[src/rtl/uart_pkg.sv]
// Shared UART definitions: FSM state encodings, frame shape and line idle level.
// Used by both the transmit and receive paths.
package uart_pkg;

    typedef enum logic [1:0] {
        IDLE  = 2'd0,
        START = 2'd1,
        DATA  = 2'd2,
        STOP  = 2'd3
    } uart_state_t;

    localparam int   DATA_BITS  = 8;
    localparam int   STOP_BITS  = 1;
    localparam int   FRAME_BITS = 1 + DATA_BITS + STOP_BITS;
    localparam logic LINE_IDLE  = 1'b1;

endpackage

[src/rtl/uart_sync_fifo.sv]
// Single-clock FIFO with extra-MSB pointers; read data is the combinational head entry.
// Push while full and pop while empty are ignored internally.
module uart_sync_fifo #(
    parameter int DATA_W = 8,
    parameter int DEPTH  = 8
) (
    input  logic                     clk,
    input  logic                     rst,
    input  logic                     push,
    input  logic                     pop,
    input  logic [DATA_W-1:0]        wr_data,
    output logic [DATA_W-1:0]        rd_data,
    output logic                     full,
    output logic                     empty,
    output logic [$clog2(DEPTH):0]   level
);

    localparam int AW = $clog2(DEPTH);
    localparam logic [AW:0] PTR_ONE = {{AW{1'b0}}, 1'b1};

    logic [DATA_W-1:0] mem [DEPTH];
    logic [AW:0]       wr_ptr;
    logic [AW:0]       rd_ptr;
    logic              do_push;
    logic              do_pop;

    assign do_push = push && !full;
    assign do_pop  = pop && !empty;

    always_ff @(posedge clk) begin
        if (!rst) begin
            wr_ptr <= '0;
            rd_ptr <= '0;
        end else begin
            if (do_push) wr_ptr <= wr_ptr + PTR_ONE;
            if (do_pop)  rd_ptr <= rd_ptr + PTR_ONE;
        end
    end

    // Storage needs no reset: only entries between the pointers are ever observed.
    always_ff @(posedge clk) begin
        if (do_push) mem[wr_ptr[AW-1:0]] <= wr_data;
    end

    assign rd_data = mem[rd_ptr[AW-1:0]];
    assign empty   = (wr_ptr == rd_ptr);
    assign full    = (wr_ptr[AW] != rd_ptr[AW]) && (wr_ptr[AW-1:0] == rd_ptr[AW-1:0]);
    assign level   = wr_ptr - rd_ptr;

endmodule

[src/rtl/uart_tx_buffered.sv]
// Buffered 8N1 UART transmitter: valid/ready write port into a FIFO, serialised on tx
// using an internal baud divider; back-to-back frames are sent with no idle gap.
module uart_tx_buffered
    import uart_pkg::*;
#(
    parameter int CLKS_PER_BIT = 16,
    parameter int FIFO_DEPTH   = 8,
    parameter int DATA_W       = 8
) (
    input  logic                          clk,
    input  logic                          rst,
    input  logic [DATA_W-1:0]             wr_data,
    input  logic                          wr_valid,
    output logic                          wr_ready,
    output logic                          tx,
    output logic                          tx_busy,
    output logic [$clog2(FIFO_DEPTH):0]   fifo_level
);

    localparam logic [15:0] BAUD_LAST = 16'(CLKS_PER_BIT - 1);
    localparam logic [2:0]  LAST_BIT  = 3'(DATA_BITS - 1);

    uart_state_t       state;
    uart_state_t       state_next;
    logic              tx_next;
    logic              busy_next;
    logic [15:0]       baud_cnt;
    logic [15:0]       baud_next;
    logic [2:0]        bit_idx;
    logic [2:0]        bit_next;
    logic [DATA_W-1:0] shift;
    logic [DATA_W-1:0] shift_next;
    logic [DATA_W-1:0] head;
    logic              pop;
    logic              full;
    logic              empty;
    logic              baud_done;

    // wr_ready depends only on registered FIFO state, so a same-edge pop cannot free a slot.
    assign wr_ready = !full;

    uart_sync_fifo #(
        .DATA_W (DATA_W),
        .DEPTH  (FIFO_DEPTH)
    ) u_fifo (
        .clk     (clk),
        .rst     (rst),
        .push    (wr_valid && wr_ready),
        .pop     (pop),
        .wr_data (wr_data),
        .rd_data (head),
        .full    (full),
        .empty   (empty),
        .level   (fifo_level)
    );

    assign baud_done = (baud_cnt == BAUD_LAST);

    always_ff @(posedge clk) begin
        if (!rst) begin
            state    <= IDLE;
            tx       <= LINE_IDLE;
            tx_busy  <= 1'b0;
            baud_cnt <= '0;
            bit_idx  <= '0;
            shift    <= '0;
        end else begin
            state    <= state_next;
            tx       <= tx_next;
            tx_busy  <= busy_next;
            baud_cnt <= baud_next;
            bit_idx  <= bit_next;
            shift    <= shift_next;
        end
    end

    // Transitions only happen on a baud terminal count, so the wrap to 0 doubles as the
    // counter clear on state entry.
    always_comb begin
        state_next = state;
        tx_next    = tx;
        busy_next  = tx_busy;
        baud_next  = baud_done ? 16'd0 : baud_cnt + 16'd1;
        bit_next   = bit_idx;
        shift_next = shift;
        pop        = 1'b0;

        case (state)
            IDLE: begin
                baud_next = 16'd0;
                tx_next   = LINE_IDLE;
                if (!empty) begin
                    pop        = 1'b1;
                    shift_next = head;
                    state_next = START;
                    tx_next    = 1'b0;
                    busy_next  = 1'b1;
                end
            end
            START: begin
                if (baud_done) begin
                    state_next = DATA;
                    tx_next    = shift[0];
                    bit_next   = 3'd0;
                end
            end
            DATA: begin
                if (baud_done) begin
                    if (bit_idx == LAST_BIT) begin
                        state_next = STOP;
                        tx_next    = LINE_IDLE;
                    end else begin
                        shift_next = shift >> 1;
                        tx_next    = shift[1];
                        bit_next   = bit_idx + 3'd1;
                    end
                end
            end
            STOP: begin
                if (baud_done) begin
                    if (!empty) begin
                        pop        = 1'b1;
                        shift_next = head;
                        state_next = START;
                        tx_next    = 1'b0;
                    end else begin
                        state_next = IDLE;
                        busy_next  = 1'b0;
                    end
                end
            end
            default: begin
                state_next = IDLE;
                tx_next    = LINE_IDLE;
                busy_next  = 1'b0;
            end
        endcase
    end

endmodule
[config.mk]
export PLATFORM = ihp-sg13g2
export DESIGN_NAME = uart_tx_buffered
export DESIGN_NICKNAME = d
export VERILOG_FILES = /design/src/rtl/uart_pkg.sv /design/src/rtl/uart_sync_fifo.sv /design/src/rtl/uart_tx_buffered.sv
export SDC_FILE = /design/constraint.sdc
export NUM_CORES = 1
export LEC_CHECK = 0
export ABC_CLOCK_PERIOD_IN_PS = 1900
export BUFFER_PORTS_ARGS = -buffer_cell sg13g2_buf_2
export CAP_MARGIN = 20
export CORE_ASPECT_RATIO = 0.6
export CORE_MARGIN = 25
export CORE_UTILIZATION = 47
export CTS_CLUSTER_SIZE = 4
export DETAILED_ROUTE_END_ITERATION = 10
export GPL_ROUTABILITY_DRIVEN = 0
export PLACE_DENSITY_LB_ADDON = 0.2
export SLEW_MARGIN = 40
export SYNTH_ARGS = -nofsm -noshare
export SYNTH_HDL_FRONTEND = slang
export SYNTH_SLANG_ARGS = --single-unit
[constraint.sdc]
create_clock -name clk -period 1.9 [get_ports clk]
set_clock_uncertainty 0.15 [all_clocks]
set_input_delay 0.57 -clock clk [delete_from_list [all_inputs] [get_ports clk]]
set_output_delay 0.57 -clock clk [all_outputs]
set_load 0.03 [all_outputs]
[ihp-sg13g2_excerpts/config.mk]
# From ihp-sg13g2/config.mk (excerpt)
# The design's config.mk overrides what is set with ?=.
export DONT_USE_CELLS += \
sg13g2_lgcp_1 \
sg13g2_sighold \
sg13g2_slgcp_1 \
sg13g2_dfrbp_2
export IO_PLACER_V ?= Metal2
export IO_PLACER_H ?= Metal3
export CORE_MARGIN ?= 17.5
export PLACE_DENSITY ?= 0.65
export MIN_ROUTING_LAYER    ?= Metal2
export MAX_ROUTING_LAYER    ?= Metal5
[ihp-sg13g2_excerpts/tech.lef]
# From ihp-sg13g2/lef/sg13g2_tech.lef (excerpt)
LAYER Metal2
  TYPE ROUTING ;
  DIRECTION VERTICAL ;
  PITCH 0.48 ;
  WIDTH 0.20 ;
END Metal2
LAYER Metal3
  TYPE ROUTING ;
  DIRECTION HORIZONTAL ;
  PITCH 0.42 ;
  WIDTH 0.20 ;
END Metal3
LAYER Metal4
  TYPE ROUTING ;
  DIRECTION VERTICAL ;
  PITCH 0.48 ;
  WIDTH 0.20 ;
END Metal4
LAYER Metal5
  TYPE ROUTING ;
  DIRECTION HORIZONTAL ;
  PITCH 0.42 ;
  WIDTH 0.20 ;
END Metal5
# From ihp-sg13g2/lef/sg13g2_stdcell.lef (excerpt)
SITE CoreSite
  CLASS CORE ;
  SIZE 0.48 BY 3.78 ;
END CoreSite
[ihp-sg13g2_excerpts/setRC.tcl]
# From ihp-sg13g2/setRC.tcl (excerpt)
# Resistance in kohm and capacitance in pF, per um of wire. Final timing uses extracted values instead.
set_layer_rc -layer Metal2 -resistance 2.53519E-03 -capacitance 1.69121E-04
set_layer_rc -layer Metal3 -resistance 1.54329E-03 -capacitance 1.82832E-04
set_layer_rc -layer Metal4 -resistance 6.31424E-04 -capacitance 1.66454E-04
set_layer_rc -layer Metal5 -resistance 6.84051E-04 -capacitance 8.57431E-05
set_wire_rc -signal -resistance 2.07259E-03 -capacitance 1.73072E-04
set_wire_rc -clock -resistance 2.48603E-03 -capacitance 1.44812E-04
[ihp-sg13g2_excerpts/cells.lib]
/* Parts of the Liberty data used for synthesis and timing (excerpt, values as in the source).
   Cells: for some kinds of gate, the type with the most total area after synthesis of run 1. It
   also covers part of the worst setup path after synthesis of run 1. Delay tables are given for
   some arcs of that path. The other tables are samples, cut to their first index points. Other
   cells, attributes and tables are omitted. */
/* ihp-sg13g2/lib/sg13g2_stdcell_typ_1p20V_25C.lib */
library (sg13g2_stdcell_typ_1p20V_25C) {
  delay_model : table_lookup;
  capacitive_load_unit (1,pf);
  leakage_power_unit : "1pW";
  time_unit : "1ns";
  voltage_unit : "1V";
  nom_temperature : 25;
  nom_voltage : 1.2;
  operating_conditions (sg13g2_stdcell_typ_1p20V_25C) {
    process : 1;
    temperature : 25;
    voltage : 1.2;
  }
  lu_table_template (TIMING_DELAY_7x7ds1) {
    variable_1 : input_net_transition;
    variable_2 : total_output_net_capacitance;
  }
  power_lut_template (passive_POWER_7x1ds1) {
    variable_1 : input_transition_time;
  }
  cell (sg13g2_buf_2) {
    area : 9.072;
    cell_leakage_power : 181.545;
    pin (X) {
      direction : "output";
      function : "A";
    }
    pin (A) {
      direction : "input";
      capacitance : 0.00261926;
    }
  }
  cell (sg13g2_dfrbpq_1) {
    area : 48.9888;
    cell_leakage_power : 510.516;
    pin (Q) {
      direction : "output";
      function : "IQ";
    }
    pin (CLK) {
      direction : "input";
      capacitance : 0.00276968;
      internal_power () {
        rise_power (passive_POWER_7x1ds1) {
          index_1 ("0.0186, 0.0966, 0.174");
          values ( \
            "0.0110468, 0.0106605, 0.0106869" \
          );
        }
      }
    }
    pin (D) {
      direction : "input";
      capacitance : 0.00141962;
    }
    pin (RESET_B) {
      direction : "input";
      capacitance : 0.00508666;
    }
    ff (IQ,IQN) {
      clear : "RESET_B'";
      clocked_on : "CLK";
      next_state : "D";
    }
  }
  cell (sg13g2_mux2_1) {
    area : 18.144;
    cell_leakage_power : 246.339;
    pin (X) {
      direction : "output";
      function : "(!S*A0)+(S*A1)";
    }
    pin (A0) {
      direction : "input";
      capacitance : 0.00278055;
    }
    pin (A1) {
      direction : "input";
      capacitance : 0.00288461;
    }
    pin (S) {
      direction : "input";
      capacitance : 0.00505031;
    }
  }
  cell (sg13g2_nand2_1) {
    area : 7.2576;
    pin (Y) {
      direction : "output";
      function : "!(A*B)";
      timing () {
        related_pin : "A";
        timing_sense : negative_unate;
        timing_type : combinational;
        cell_fall (TIMING_DELAY_7x7ds1) {
          index_1 ("0.0186, 0.0966, 0.174, 0.3294, 0.6408, 1.263, 2.5074");
          index_2 ("0.001, 0.0234, 0.039, 0.0648, 0.108, 0.18, 0.3");
          values ( \
            "0.0301493, 0.124142, 0.187883, 0.29313, 0.469409, 0.762919, 1.25192", \
            "0.0529312, 0.165599, 0.230177, 0.335584, 0.511926, 0.805905, 1.2946", \
            "0.0657727, 0.201198, 0.27019, 0.377409, 0.55381, 0.84744, 1.33675", \
            "0.083334, 0.257155, 0.338092, 0.455491, 0.636576, 0.930417, 1.41947", \
            "0.108238, 0.339725, 0.442995, 0.58445, 0.789091, 1.09727, 1.58804", \
            "0.142924, 0.458353, 0.594399, 0.778627, 1.03151, 1.38982, 1.91688", \
            "0.191579, 0.617376, 0.80621, 1.05328, 1.38733, 1.84044, 2.47157" \
          );
        }
      }
    }
    pin (A) {
      direction : "input";
      capacitance : 0.00288593;
    }
    pin (B) {
      direction : "input";
      capacitance : 0.00297812;
    }
  }
  cell (sg13g2_nor2_1) {
    area : 7.2576;
    cell_leakage_power : 82.9235;
    pin (Y) {
      direction : "output";
      function : "!(A+B)";
    }
    pin (A) {
      direction : "input";
      capacitance : 0.00304068;
    }
    pin (B) {
      direction : "input";
      capacitance : 0.00291906;
    }
  }
  cell (sg13g2_nor2b_1) {
    area : 9.072;
    pin (Y) {
      direction : "output";
      function : "!(A+!B_N)";
      timing () {
        related_pin : "B_N";
        timing_sense : positive_unate;
        timing_type : combinational;
        cell_rise (TIMING_DELAY_7x7ds1) {
          index_1 ("0.0186, 0.0966, 0.174, 0.3294, 0.6408, 1.263, 2.5074");
          index_2 ("0.001, 0.0234, 0.039, 0.0648, 0.108, 0.18, 0.3");
          values ( \
            "0.0718906, 0.203199, 0.292994, 0.441362, 0.689935, 1.10338, 1.79305", \
            "0.105429, 0.236985, 0.327056, 0.475574, 0.724119, 1.13847, 1.82787", \
            "0.126989, 0.258726, 0.348764, 0.49739, 0.746092, 1.15988, 1.85035", \
            "0.15766, 0.290193, 0.380441, 0.529099, 0.777586, 1.19165, 1.88131", \
            "0.199678, 0.335331, 0.425212, 0.574097, 0.822785, 1.23694, 1.92687", \
            "0.257633, 0.399417, 0.489182, 0.638048, 0.887326, 1.3009, 1.99071", \
            "0.33249, 0.488753, 0.578974, 0.728364, 0.977157, 1.39116, 2.08124" \
          );
        }
      }
    }
    pin (A) {
      direction : "input";
      capacitance : 0.00292348;
    }
    pin (B_N) {
      direction : "input";
      capacitance : 0.00226593;
    }
  }
  cell (sg13g2_o21ai_1) {
    area : 9.072;
    pin (Y) {
      direction : "output";
      function : "!((A1+A2)*B1)";
      timing () {
        related_pin : "A2";
        timing_sense : negative_unate;
        timing_type : combinational;
        cell_fall (TIMING_DELAY_7x7ds1) {
          index_1 ("0.0186, 0.0966, 0.174, 0.3294, 0.6408, 1.263, 2.5074");
          index_2 ("0.001, 0.0234, 0.039, 0.0648, 0.108, 0.18, 0.3");
          values ( \
            "0.0393224, 0.133673, 0.19786, 0.304057, 0.481726, 0.777599, 1.27088", \
            "0.0625656, 0.168741, 0.233757, 0.340186, 0.518086, 0.81456, 1.30742", \
            "0.0752713, 0.197652, 0.26575, 0.373535, 0.551716, 0.848064, 1.34173", \
            "0.0903018, 0.244209, 0.320506, 0.435625, 0.617644, 0.914489, 1.40805", \
            "0.105905, 0.314431, 0.408094, 0.540585, 0.739224, 1.04678, 1.54334", \
            "0.119384, 0.412472, 0.536391, 0.703169, 0.938571, 1.28172, 1.80436", \
            "0.127418, 0.532428, 0.707497, 0.935265, 1.23622, 1.65535, 2.25106" \
          );
        }
      }
    }
    pin (A1) {
      direction : "input";
      capacitance : 0.00337155;
    }
    pin (A2) {
      direction : "input";
      capacitance : 0.0033406;
    }
    pin (B1) {
      direction : "input";
      capacitance : 0.00320963;
    }
  }
  cell (sg13g2_xor2_1) {
    area : 14.5152;
    cell_leakage_power : 184.817;
    pin (X) {
      direction : "output";
      function : "(A^B)";
    }
    pin (A) {
      direction : "input";
      capacitance : 0.00574527;
    }
    pin (B) {
      direction : "input";
      capacitance : 0.00513561;
    }
  }
}
The excerpt's cells in the synthesized netlist of run 1
cells by type
  library cell      number  area of all instances (µm²)
  dfrbpq_1          106     5,192.8
  mux2_1            73      1,324.5
  nor2_1            34      246.8
  xor2_1            17      246.8
  buf_2             17      154.2
  o21ai_1           16      145.2
  nand2_1           16      116.1
  nor2b_1           4       36.3
  other types (25)  165     2,206.1
  all cells         448     9,668.7

Cell delays on the worst setup path before layout of run 1
No wires, ideal clock.

launch
  path type = reg2out
  clock arrival at the launching flip-flop = 0.0000 ns

arc by arc
  library cell  arc       edge in and out  input slew (ns)  output load (pF)  cell delay (ns)
  dfrbpq_1      CLK -> Q  rise -> rise     0.0000           0.0027            0.1522
  buf_2         A -> X    rise -> rise     0.0235           0.0298            0.1026
  nor2b_1       B_N -> Y  rise -> rise     0.0711           0.0035            0.1093
  o21ai_1       A2 -> Y   rise -> fall     0.0505           0.0116            0.0958
  o21ai_1       A2 -> Y   fall -> rise     0.0885           0.0029            0.0989
  nand2_1       A -> Y    rise -> fall     0.0756           0.0051            0.0663
  xnor2_1       B -> Y    fall -> rise     0.0510           0.0300            0.2333

at the end point
  arrival = 0.8584 ns
  required time = 1.1800 ns
  path slack = 0.3216 ns

==> results of run 1 <==
[sequential cells by signal, summed over array words and instances, names as in the netlist, named ones only]
register and cells:
tx 1, shift 8, u_fifo.mem 64, u_fifo.wr_ptr 4
tx_busy 1, u_fifo.rd_ptr 4, bit_idx 3, baud_cnt 16
state 2
[cells in the final DEF (no fill, tap or decap), types with 2 or more instances in the layout]
master	synthesis	final
tiehi	1	106
dfrbpq_1	106	102
mux2_1	73	73
nor2_1	34	34
buf_1	21	31
buf_2	17	27
nor3_1	19	19
xor2_1	17	17
o21ai_1	16	16
nand2_1	16	16
mux4_1	16	16
buf_16	1	16
and2_1	15	15
inv_1	9	14
nand3_1	14	14
xnor2_1	13	13
nand2b_1	8	8
nand4_1	7	7
a21oi_1	7	7
a22oi_1	5	5
a21o_1	4	4
dfrbpq_2	0	4
nor2b_1	4	3
and4_1	3	3
a221oi_1	3	3
nand3b_1	2	2
or4_2	2	2
or4_1	2	2
nor4_2	2	2
[synthesized netlist by cell type, types with 4 or more instances]
library cell / number
a21oi_1: 7
nand2_1: 16
mux2_1: 73
mux4_1: 16
nor2_1: 34
nand3_1: 14
buf_1: 21
xor2_1: 17
o21ai_1: 16
nor3_1: 19
and2_1: 15
nand2b_1: 8
a21o_1: 4
nor2b_1: 4
a22oi_1: 5
nand4_1: 7
xnor2_1: 13
buf_4: 5
inv_1: 9
buf_2: 17
dfrbpq_1: 106
[per-stage QoR]
stage	worst slack, ns	total power [uW]	cells
finish	0.0347	6570	587
global route	-0.0684	6820	587
CTS	0.00238	6600	582
detailed placement	0.181	4660	556
global placement	0.239	4630	556
floorplan	0.322	4440	553
[repair_timing]
| action | CTS | global route |
|---|---|---|
| cloned | 0 | 0 |
| hold buffers | 0 | 0 |
| endpoints found under the hold margin | 0 | 0 |
| pin swaps | 2 | 3 |
| setup endpoints to repair | 2 | 2 |
| resized for setup | 2 | 4 |
| setup buffers | 3 | 5 |
[cells by family (layout without fill, tap and decap cells)]
family / count (synthesis) / after routing / share of synthesized area
and+or+nand+nor: 131 / 131 / 0.124
DFF: 106 / 106 / 0.537
muxes: 89 / 89 / 0.200
buffers and inverters: 56 / 90 / 0.0563
AOI/OAI and AO/OA: 35 / 35 / 0.0369
xor gates and xnor gates: 30 / 30 / 0.0450
other: 1 / 106 / 0.000751
[per-layer routing]
layer	vias up	GRT usage	part of all wire
Metal2	1484	0.127	0.50
Metal3	26	0.103	0.50
Metal4	0	0	0.0055
Metal1	1828	-	-
Metal5	-	0	0
[worst max-delay path, cell delays in order, from the launching register on]
cell,delay [ns]
dfrbpq_2,0.20
nand2b_1,0.10
o21ai_1,0.16
o21ai_1,0.10
nand2_1,0.06
xnor2_1,0.09
buf_2,0.14
[cell type report]
type	count	share of cell area
timing repair buffer	58	0.0420
multi-input combinational	285	0.351
clock buffer	17	0.0669
inverter	9	0.00454
sequential	106	0.464
clock inverter	6	0.00292
tie	106	0.0687
[worst paths after layout]
path                                               startpoint                       endpoint
worst max-delay path            u_fifo.wr_ptr[0]$_SDFFE_PN0P_                  fifo_level[3]
worst min-delay path                          tx$_SDFFE_PN1P_                tx$_SDFFE_PN1P_
worst max register to register         baud_cnt[6]$_SDFF_PP0_  u_fifo.rd_ptr[3]$_SDFFE_PN0P_
worst min register to register                tx$_SDFFE_PN1P_                tx$_SDFFE_PN1P_
[power groups by stage]
stage | clock (uW) | combinational [uW] | sequential, uW
3_3_place_gp | 0 | 927 | 3710
6_report | 1920 | 960 | 3690
2_1_floorplan | 0 | 798 | 3640
4_1_cts | 1950 | 952 | 3690
5_1_grt | 2030 | 1060 | 3720
3_5_place_dp | 0 | 942 | 3720
==> summary.md, run 1 <==
| Metric | Value |
|---|---|
| Main synth FF type | dfrbpq_1 |
| Die Y | 161 um |
| Post-route ant nets | 0 |
| Total number of tap cells | 0 |
| P per Cell Area | 586 nW/um^2 |
| Hold Path Depth | 2 |
| Detail Placement HPWL | 11.6 mm |
| Metal3 Routed Length | 7.63 mm |
| GRT Util Overall | 0.0568 |
| Post-Syn Area | 9670 um^2 |
| Share of cells above drive strength 1 | 0.0937 |
| Leakage power total | between 0.6 and 0.7 uW |
| Layout area overhead | 15.8% |
| Final critical-path required period | ~1.9 ns |
| Flops & latches, synth | 106 |
| First DRT Iteration DRCs | 164 |
| Hold Vio Cnt, Final | 0 |
| Slew HR | 0.900 |
| Total wire length | 15.3 mm |
| Number of global-route vias before repair | 3,694 |
| Number of max-cap violations | 0 |
| Longest Clk Path Bufs | 2 |
| Net Switching | 1290 uW |
| Failing checks | fanout limit |
| Drt wl/cell | 26.1 um |
| Status | complete, but fails checks |
| Clock slew at reported path FFs | 0.03 ns |
| Critical path fanouts, max | 5 |
| WL Metal2 | between 7 and 8 mm |
| Drt drc | 0 |
| Worst R2R Setup Slack | 0.18 ns |
| Ant. Diodes | 0 |
| Worst r2r path cells | 6 |
| Switching Share | 0.196 |
| Die area | 37,900 um^2 |
| Core area | 20,200 um^2 |
| Max-fanout violation count | 1 |
| Clk Latency, worst-skew pair | approximately 0.30 ns |
| First-pass GRT wire length | 24.4 mm |
| Synth area leader | dfrbpq_1 |
| Share of the synthesized area in the top cell type | 0.537 |
| Num CTS Buffers | 17 |
| Placed cell area | around 10,000 um^2 |
| Fin crit share | 0.982 |
| Worst path arrival time | 1.15 ns |
| Post-Layout Inst Area | ~11,000 um^2 |
| Worst-case vdd ir drop | 7.47 mV |
| Cells after Synth | 448 |
| Vias | 3,338 |
| Ranking of synthesized cells by area | dfrbpq_1 54%, mux2_1 14%, mux4_1 6.3% |
| Seq/Total Area, Yosys | 0.537 |
| Warnings from Yosys | 1 |
| Worst Setup End Kind | output port |
| Multi-input gate area | between 3000 and 4000 um^2 |
| Vias per cell | 5.69 |
| Largest net degree at the start of global routing | 17 |
| Grt total ovfl | 0 |
| Slew Viols, Final | 0 |
| Hold crit path type | flip-flop to flip-flop |
| H-tree levels | 4 |
| Worst Setup Start Kind | flip-flop |
| DR pass1 iterations | 4 |
| # nets final | 594 |
| RSZ-0062 raised after global routing | yes |
| Max Fclk | 536 MHz |
| Antenna violations before repair | 0 |
| DR WL Metal4 | 84 um |
| CTS root buf | buf_8 |
| Row cnt | 29 |
| Final setup viols | 0 |
| Top-Level Pins | 18 |
| Initial core utilization | 0.479 |
| Storage cell area | 5200 um^2 |
| CTS tree | done |
| Port buffer count | 17 |
| Clock share of power | 0.293 |
| Sequential power share | 0.561 |
| Comb power frac | 0.146 |
| Hold WS | 0.157 ns |
| Synth Area per Inst | 21.6 um^2 |
| Final Util | 0.554 |
| Die W | 235 um |
| Slew of the pin with the lowest slew margin | approximately 0.25 ns |
| Crit path kind | flip-flop to output port |
| Synth cell types | 33 |
| Fillcell total | 1,056 |
| CTS sink count | 106 |
| Critical Path RT | 1.18 ns |
| Fin Setup TNS | 0 ns |
| Int Pwr | between 5000 and 6000 uW |
Note: power is estimated with default switching activity, not from simulation.
==> run 2: changes to the inputs <==
- CELL_PAD_IN_SITES_DETAIL_PLACEMENT: default -> 0
- CELL_PAD_IN_SITES_GLOBAL_PLACEMENT: default -> 1
- CTS_CLUSTER_DIAMETER: default -> 30
==> summary.md, run 2 (synthesized netlist as in run 1, its figures left out) <==
| Metric | Value |
|---|---|
| Post-route ant nets | 0 |
| # nets final | 592 |
| Placed cell area | 10,400 um^2 |
| CTS Hold Bufs | 0 |
| Worst-case vdd ir drop | approximately 5.2 mV |
| Critical path fanouts, max | 5 |
| Die Y | 161 um |
| Post-Layout Inst Area | 11,200 um^2 |
| Clk Latency, worst-skew pair | ~0.30 ns |
| Slew of the pin with the lowest slew margin | ~0.46 ns |
| Clock share of power | 0.293 |
| Final setup margin | -0.00437 ns |
| Total wire length | 15.4 mm |
| Top-Level Pins | 18 |
| Worst path arrival time | 1.18 ns |
| Share of cells above drive strength 1 | 0.0940 |
| Vias | around 3,400 |
| Worst Setup Start Kind | flip-flop |
| Failing checks | fanout limit, setup timing |
| Status | complete, but fails checks |
| Number of global-route vias before repair | 3,649 |
| CTS sink count | around 110 |
| P per Cell Area | 583 nW/um^2 |
| Final setup viols | 1 |
| Slew Viols, Final | 0 |
| Fin crit share | 1.00 |
| Net Switching | 1270 uW |
| Switching Share | 0.194 |
| Core area | 20,200 um^2 |
| Port buffer count | 17 |
| Metal3 Routed Length | about 7.4 mm |
| Final Power | 6540 uW |
| Ant. Diodes | 0 |
| Grt total ovfl | 0 |
| Worst Setup End Kind | output port |
| Initial core utilization | 0.479 |
| Num CTS Buffers | 17 |
| Max Fclk | 525 MHz |
| CTS tree | done |
| Slew HR | 0.817 |
| H-tree levels | 4 |
| Row cnt | 29 |
| First DRT Iteration DRCs | 153 |
| Most frequent cells in the layout | 106 x tiehi, 102 x dfrbpq_1, 73 x mux2_1 |
| Layout area overhead | 16.0% |
| Drt wl/cell | 26.3 um |
| Max-fanout violation count | 1 |
| Number of max-cap violations | 0 |
| Critical Path RT | around 1.2 ns |
| Hold crit path type | flip-flop to flip-flop |
| Longest Clk Path Bufs | 2 |
| Commonest non-fill, non-tap cell in the layout | tiehi |
| Detail Placement HPWL | 10.8 mm |
| WL Metal2 | ~7.8 mm |
| Hold Vio Cnt, Final | 0 |
| RSZ-0062 raised after global routing | yes |
| Die area | about 38,000 um^2 |
| Die W | 235 um |
| Drt drc | 0 |
| DR WL Metal4 | 166 um |
| DR pass1 iterations | 4 |
| Final critical-path required period | about 1.9 ns |
| GRT Util Overall | 0.0564 |
| Clock slew at reported path FFs | 0.03 ns |
| CTS root buf | buf_8 |
| Crit path kind | flip-flop to output port |
| Vias per cell | 5.83 |
| First-pass GRT wire length | 24.3 mm |
| Max FFs per register | 64 |
| Int Pwr | 5280 uW |
| Worst R2R Setup Slack | 0.19 ns |
| Leakage power total | 0.625 uW |
| Antenna violations before repair | 0 |
| Largest net degree at the start of global routing | 17 |
| Comb power frac | 0.143 |
| Sequential power share | 0.564 |
| Total number of tap cells | 0 |
==> run 2: power groups by stage <==
| stage | Clock (uW) | Combinational (uW) | Sequential, uW |
|---|---|---|---|
| 2_1_floorplan | 0 | 798 | 3640 |
| 6_report | 1920 | 938 | 3690 |
| 4_1_cts | 1960 | 939 | 3700 |
| 3_5_place_dp | 0 | 920 | 3720 |
| 3_3_place_gp | 0 | 920 | 3710 |
| 5_1_grt | 2050 | 1040 | 3730 |
==> run 2: critical path, stage by stage, from the launching register on <==
cell and delay, ns:
dfrbpq_2 0.21, nand2b_1 0.12, o21ai_1 0.18, o21ai_1 0.11
nand2_1 0.05, xnor2_1 0.09, buf_2 0.14
==> run 2: repair_timing <==
item	in CTS	in global routing
gates resized for setup	3	2
gates cloned	0	0
setup endpoints to repair	3	3
setup buffers	3	6
pin swaps	2	5
==> run 2: final cells by class <==
class | count | area, um^2
tie | 106 | 769
inverter | 9 | 49.0
clock buffer | 17 | 749
sequential | 106 | 5200
clock inverter | 6 | 32.7
timing repair buffer | 56 | 492
multi-input combinational | 285 | 3930
fill | 1073 | 8980
==> run 2: per-stage QoR <==
| stage | worst slack (ns) | hold WS, ns | TNS, ns | utilization | instances |
|---|---|---|---|---|---|
| 2_1_floorplan | 0.322 | 0.138 | 0 | - | 553 |
| 3_3_place_gp | 0.238 | 0.146 | 0 | 0.513 | 553 |
| 3_5_place_dp | 0.148 | 0.148 | 0 | 0.513 | 553 |
| 4_1_cts | 0.00818 | 0.158 | 0 | 0.553 | 579 |
| 5_1_grt | -0.0978 | 0.179 | -0.152 | 0.555 | 585 |
| 6_report | -0.00437 | 0.154 | -0.00437 | 0.555 | 585 |
==> run 2: worst paths after layout <==
path	from	to	cells past startpoint
worst max-delay path	u_fifo.wr_ptr[0]$_SDFFE_PN0P_	fifo_level[3]	6
worst min-delay path	tx$_SDFFE_PN1P_	tx$_SDFFE_PN1P_	2
worst max register to register	u_fifo.wr_ptr[2]$_SDFFE_PN0P_	u_fifo.mem[6][0]$_DFFE_PP_	8
worst min register to register	tx$_SDFFE_PN1P_	tx$_SDFFE_PN1P_	2
==> run 2: layer usage <==
metal	up-vias	track usage	part of all wire
Metal1	1822	-	-
Metal2	1543	0.130	0.51
Metal3	43	0.0989	0.48
Metal4	0	0	0.011
Metal5	-	0	0
==> run 3: changes to the inputs <==
- SYNTH_HIERARCHICAL: default -> 1
==> summary.md, run 3 <==
| Metric | Value |
|---|---|
| Post-synth top cells | 106 x dfrbpq_1, 90 x mux2_1, 27 x nor2_1 |
| Worst-case vdd ir drop | 7.53 mV |
| Num CTS Buffers | 17 |
| Setup slack at placement | 0.112 ns |
| Worst reg2reg path endpoint | u_fifo/mem[7][4]$_DFFE_PP_ |
| Number of global-route vias before repair | 3,814 |
| Hold Vio Cnt, Final | 0 |
| First DRT Iteration DRCs | 86 |
| Main synth FF type | dfrbpq_1 |
| Max Fclk | 538 MHz |
| P per Cell Area | 523 nW/um^2 |
| Port buffer count | 17 |
| Die area | around 38,000 um^2 |
| Initial core utilization | 0.493 |
| Clock slew at reported path FFs | 0.03 ns |
| # nets final | 595 |
| Leakage power total | approximately 0.57 uW |
| Die Y | 160 um |
| Failing checks | fanout limit |
| Final setup viols | 0 |
| Worst r2r path cells | 8 |
| CTS tree | done |
| Row cnt | 28 |
| Family with the most delay on the worst path | buffers and inverters |
| Total number of tap cells | 0 |
| Die W | ~230 um |
| Share of cells above drive strength 1 | 0.122 |
| Worst Setup Start Kind | flip-flop |
| Slew Viols, Final | 0 |
| First-pass GRT wire length | around 24 mm |
| Worst hold start | u_fifo/mem[3][6]$_DFFE_PP_ |
| Core area | 19,400 um^2 |
| Max FFs per register | 64 |
| Fin Setup TNS | 0 ns |
| Synth area leader | dfrbpq_1 |
| R2R Path Start | u_fifo/rd_ptr[2]$_SDFFE_PN0P_ |
| Post-route ant nets | 0 |
| Fillcell total | 971 |
| Worst path arrival time | around 1.1 ns |
| Ant. Diodes | 0 |
| Commonest non-fill, non-tap cell in the layout | tiehi |
| Critical path fanouts, max | 3 |
| Crit path kind | flip-flop to output port |
| Multi-input gate area | 4080 um^2 |
| Max-fanout violation count | 1 |
| Warnings from Yosys | 4 |
| Crit path buf inv count | 2 |
| Flops & latches, synth | 106 |
| Post-Layout Inst Area | 11,500 um^2 |
| Placed cell area | 10,600 um^2 |
| Slowest stage delay, CP | 0.19 ns |
| DR pass1 iterations | 4 |
| CTS Hold Bufs | 0 |
| GRT Util Overall | 0.0569 |
| DR WL Metal4 | 142 um |
| Grt total ovfl | 0 |
| Final setup margin | approximately 0.04 ns |
| Hold crit path type | flip-flop to flip-flop |
| RSZ-0062 raised after global routing | yes |
| Critical Path RT | 1.18 ns |
| Most common cell in the synthesized netlist | dfrbpq_1 |
| Metal3 Routed Length | 7.63 mm |
| Worst Hold End | u_fifo/mem[3][6]$_DFFE_PP_ |
| Crit path max-delay cell type | dfrbpq_2 |
| Most frequent cells in the layout | 106 x tiehi, 101 x dfrbpq_1, 90 x mux2_1 |
| Placed insts | 554 |
| Slew of the pin with the lowest slew margin | 0.375 ns |
| WL Metal2 | 7.43 mm |
| Hold Path Depth | 1 |
| Layout area overhead | 20.7% |
| Storage cell area | 5200 um^2 |
| Slew HR | 0.851 |
| Clk Latency, worst-skew pair | ~0.3 ns |
| Total wire length | 15.2 mm |
| Fin crit share | 0.979 |
| Longest Clk Path Bufs | 2 |
| Top-Level Pins | 18 |
| Seq/Total Area, Yosys | 0.543 |
| Cell Count, Final, Fillers Out | between 500 and 600 |
| Vias | 3,397 |
| CTS sink count | 106 |
| Final critical-path required period | ~1.9 ns |
| Share of the synthesized area in the top cell type | 0.543 |
| Post-Syn Area | ~9600 um^2 |
| Worst Setup End Kind | output port |
| Drt drc | 0 |
| Cell Chain, Critical Path | nor2b_2, o21ai_1, buf_1, nand2_2, xor2_1, buf_2 |
| Synth cell types | 33 |
| CTS root buf | buf_8 |
| Vias per cell | a little under 6 |
| Detail Placement HPWL | 11.2 mm |
| H-tree levels | 4 |
| Number of max-cap violations | 0 |
| Synth Area per Inst | 22.9 um^2 |
| Status | complete, but fails checks |
| Ranking of synthesized cells by area | dfrbpq_1 54%, mux2_1 17%, mux4_1 6.4% |
| Largest net degree at the start of global routing | 17 |
| Drt wl/cell | 25.9 um |
| Worst R2R Setup Slack | 0.20 ns |
| Antenna violations before repair | 0 |
| Cells after Synth | 417 |
## run 3: kinds of logic (layout without fill, tap and decap cells)
group	count (synthesis)	after routing	synth area share
AOI/OAI and AO/OA	35	35	0.0340
buffers and inverters	30	97	0.0309
and+or+nand+nor	116	116	0.123
xor gates and xnor gates	22	22	0.0334
muxes	106	106	0.235
other	2	106	0.00152
DFF	106	106	0.543
## run 3: worst max-delay path by stage
stage | startpoint | cells after the start | to
3_5_place_dp | wr_valid | 6 | u_fifo/mem[7][3]$_DFFE_PP_
2_1_floorplan | u_fifo/rd_ptr[0]$_SDFFE_PN0P_ | 7 | u_fifo/mem[0][0]$_DFFE_PP_
5_1_grt | u_fifo/rd_ptr[0]$_SDFFE_PN0P_ | 6 | fifo_level[2]
3_3_place_gp | wr_valid | 6 | u_fifo/mem[1][7]$_DFFE_PP_
6_report | u_fifo/rd_ptr[0]$_SDFFE_PN0P_ | 6 | fifo_level[2]
4_1_cts | u_fifo/wr_ptr[1]$_SDFFE_PN0P_ | 7 | fifo_level[2]
## run 3: metal layers
metal / share of wire / vias up / track usage
Metal3: 0.50 / 34 / 0.105
Metal2: 0.49 / 1530 / 0.124
Metal4: 0.0093 / 2 / 0
Metal5: 0.00026 / - / 0
Metal1: - / 1831 / -
## run 3: through the flow
stage / total power (uW) / utilization / hold slack [ns]
finish: 6040 / 0.595 / 0.166
global route: 6250 / 0.595 / 0.179
CTS: 6060 / 0.591 / 0.169
detailed placement: 4120 / 0.546 / 0.160
global placement: 4100 / 0.546 / 0.148
floorplan: 3960 / - / 0.127
## run 3: repair_timing
action | CTS | global route
setup endpoints to repair | 3 | 7
setup buffers | 7 | 4
resized for setup | 10 | 7
pin swaps | 7 | 6
## run 3: cell type report
type                    instances  area share
multi-input cells             279       0.354
inverters                      10     0.00519
tie cells                     106      0.0667
clock inverters                 6     0.00283
clock buffers                  17      0.0649
repair buffers                 64      0.0558
flip-flops and latches        106       0.451
## run 3: worst register-to-register path: stages, from the launching register on
cell and delay, ns:
dfrbpq_1 0.25, xor2_1 0.19, nor4_2 0.06, buf_1 0.08, nor2b_2 0.10, nand2_1 0.13, nor4_1 0.23, buf_4 0.21
mux2_1 0.18
## run 3: report_power, final
part	switching [uW]	internal, uW
clock	648	1270
combinational	267	368
sequential	107	3380
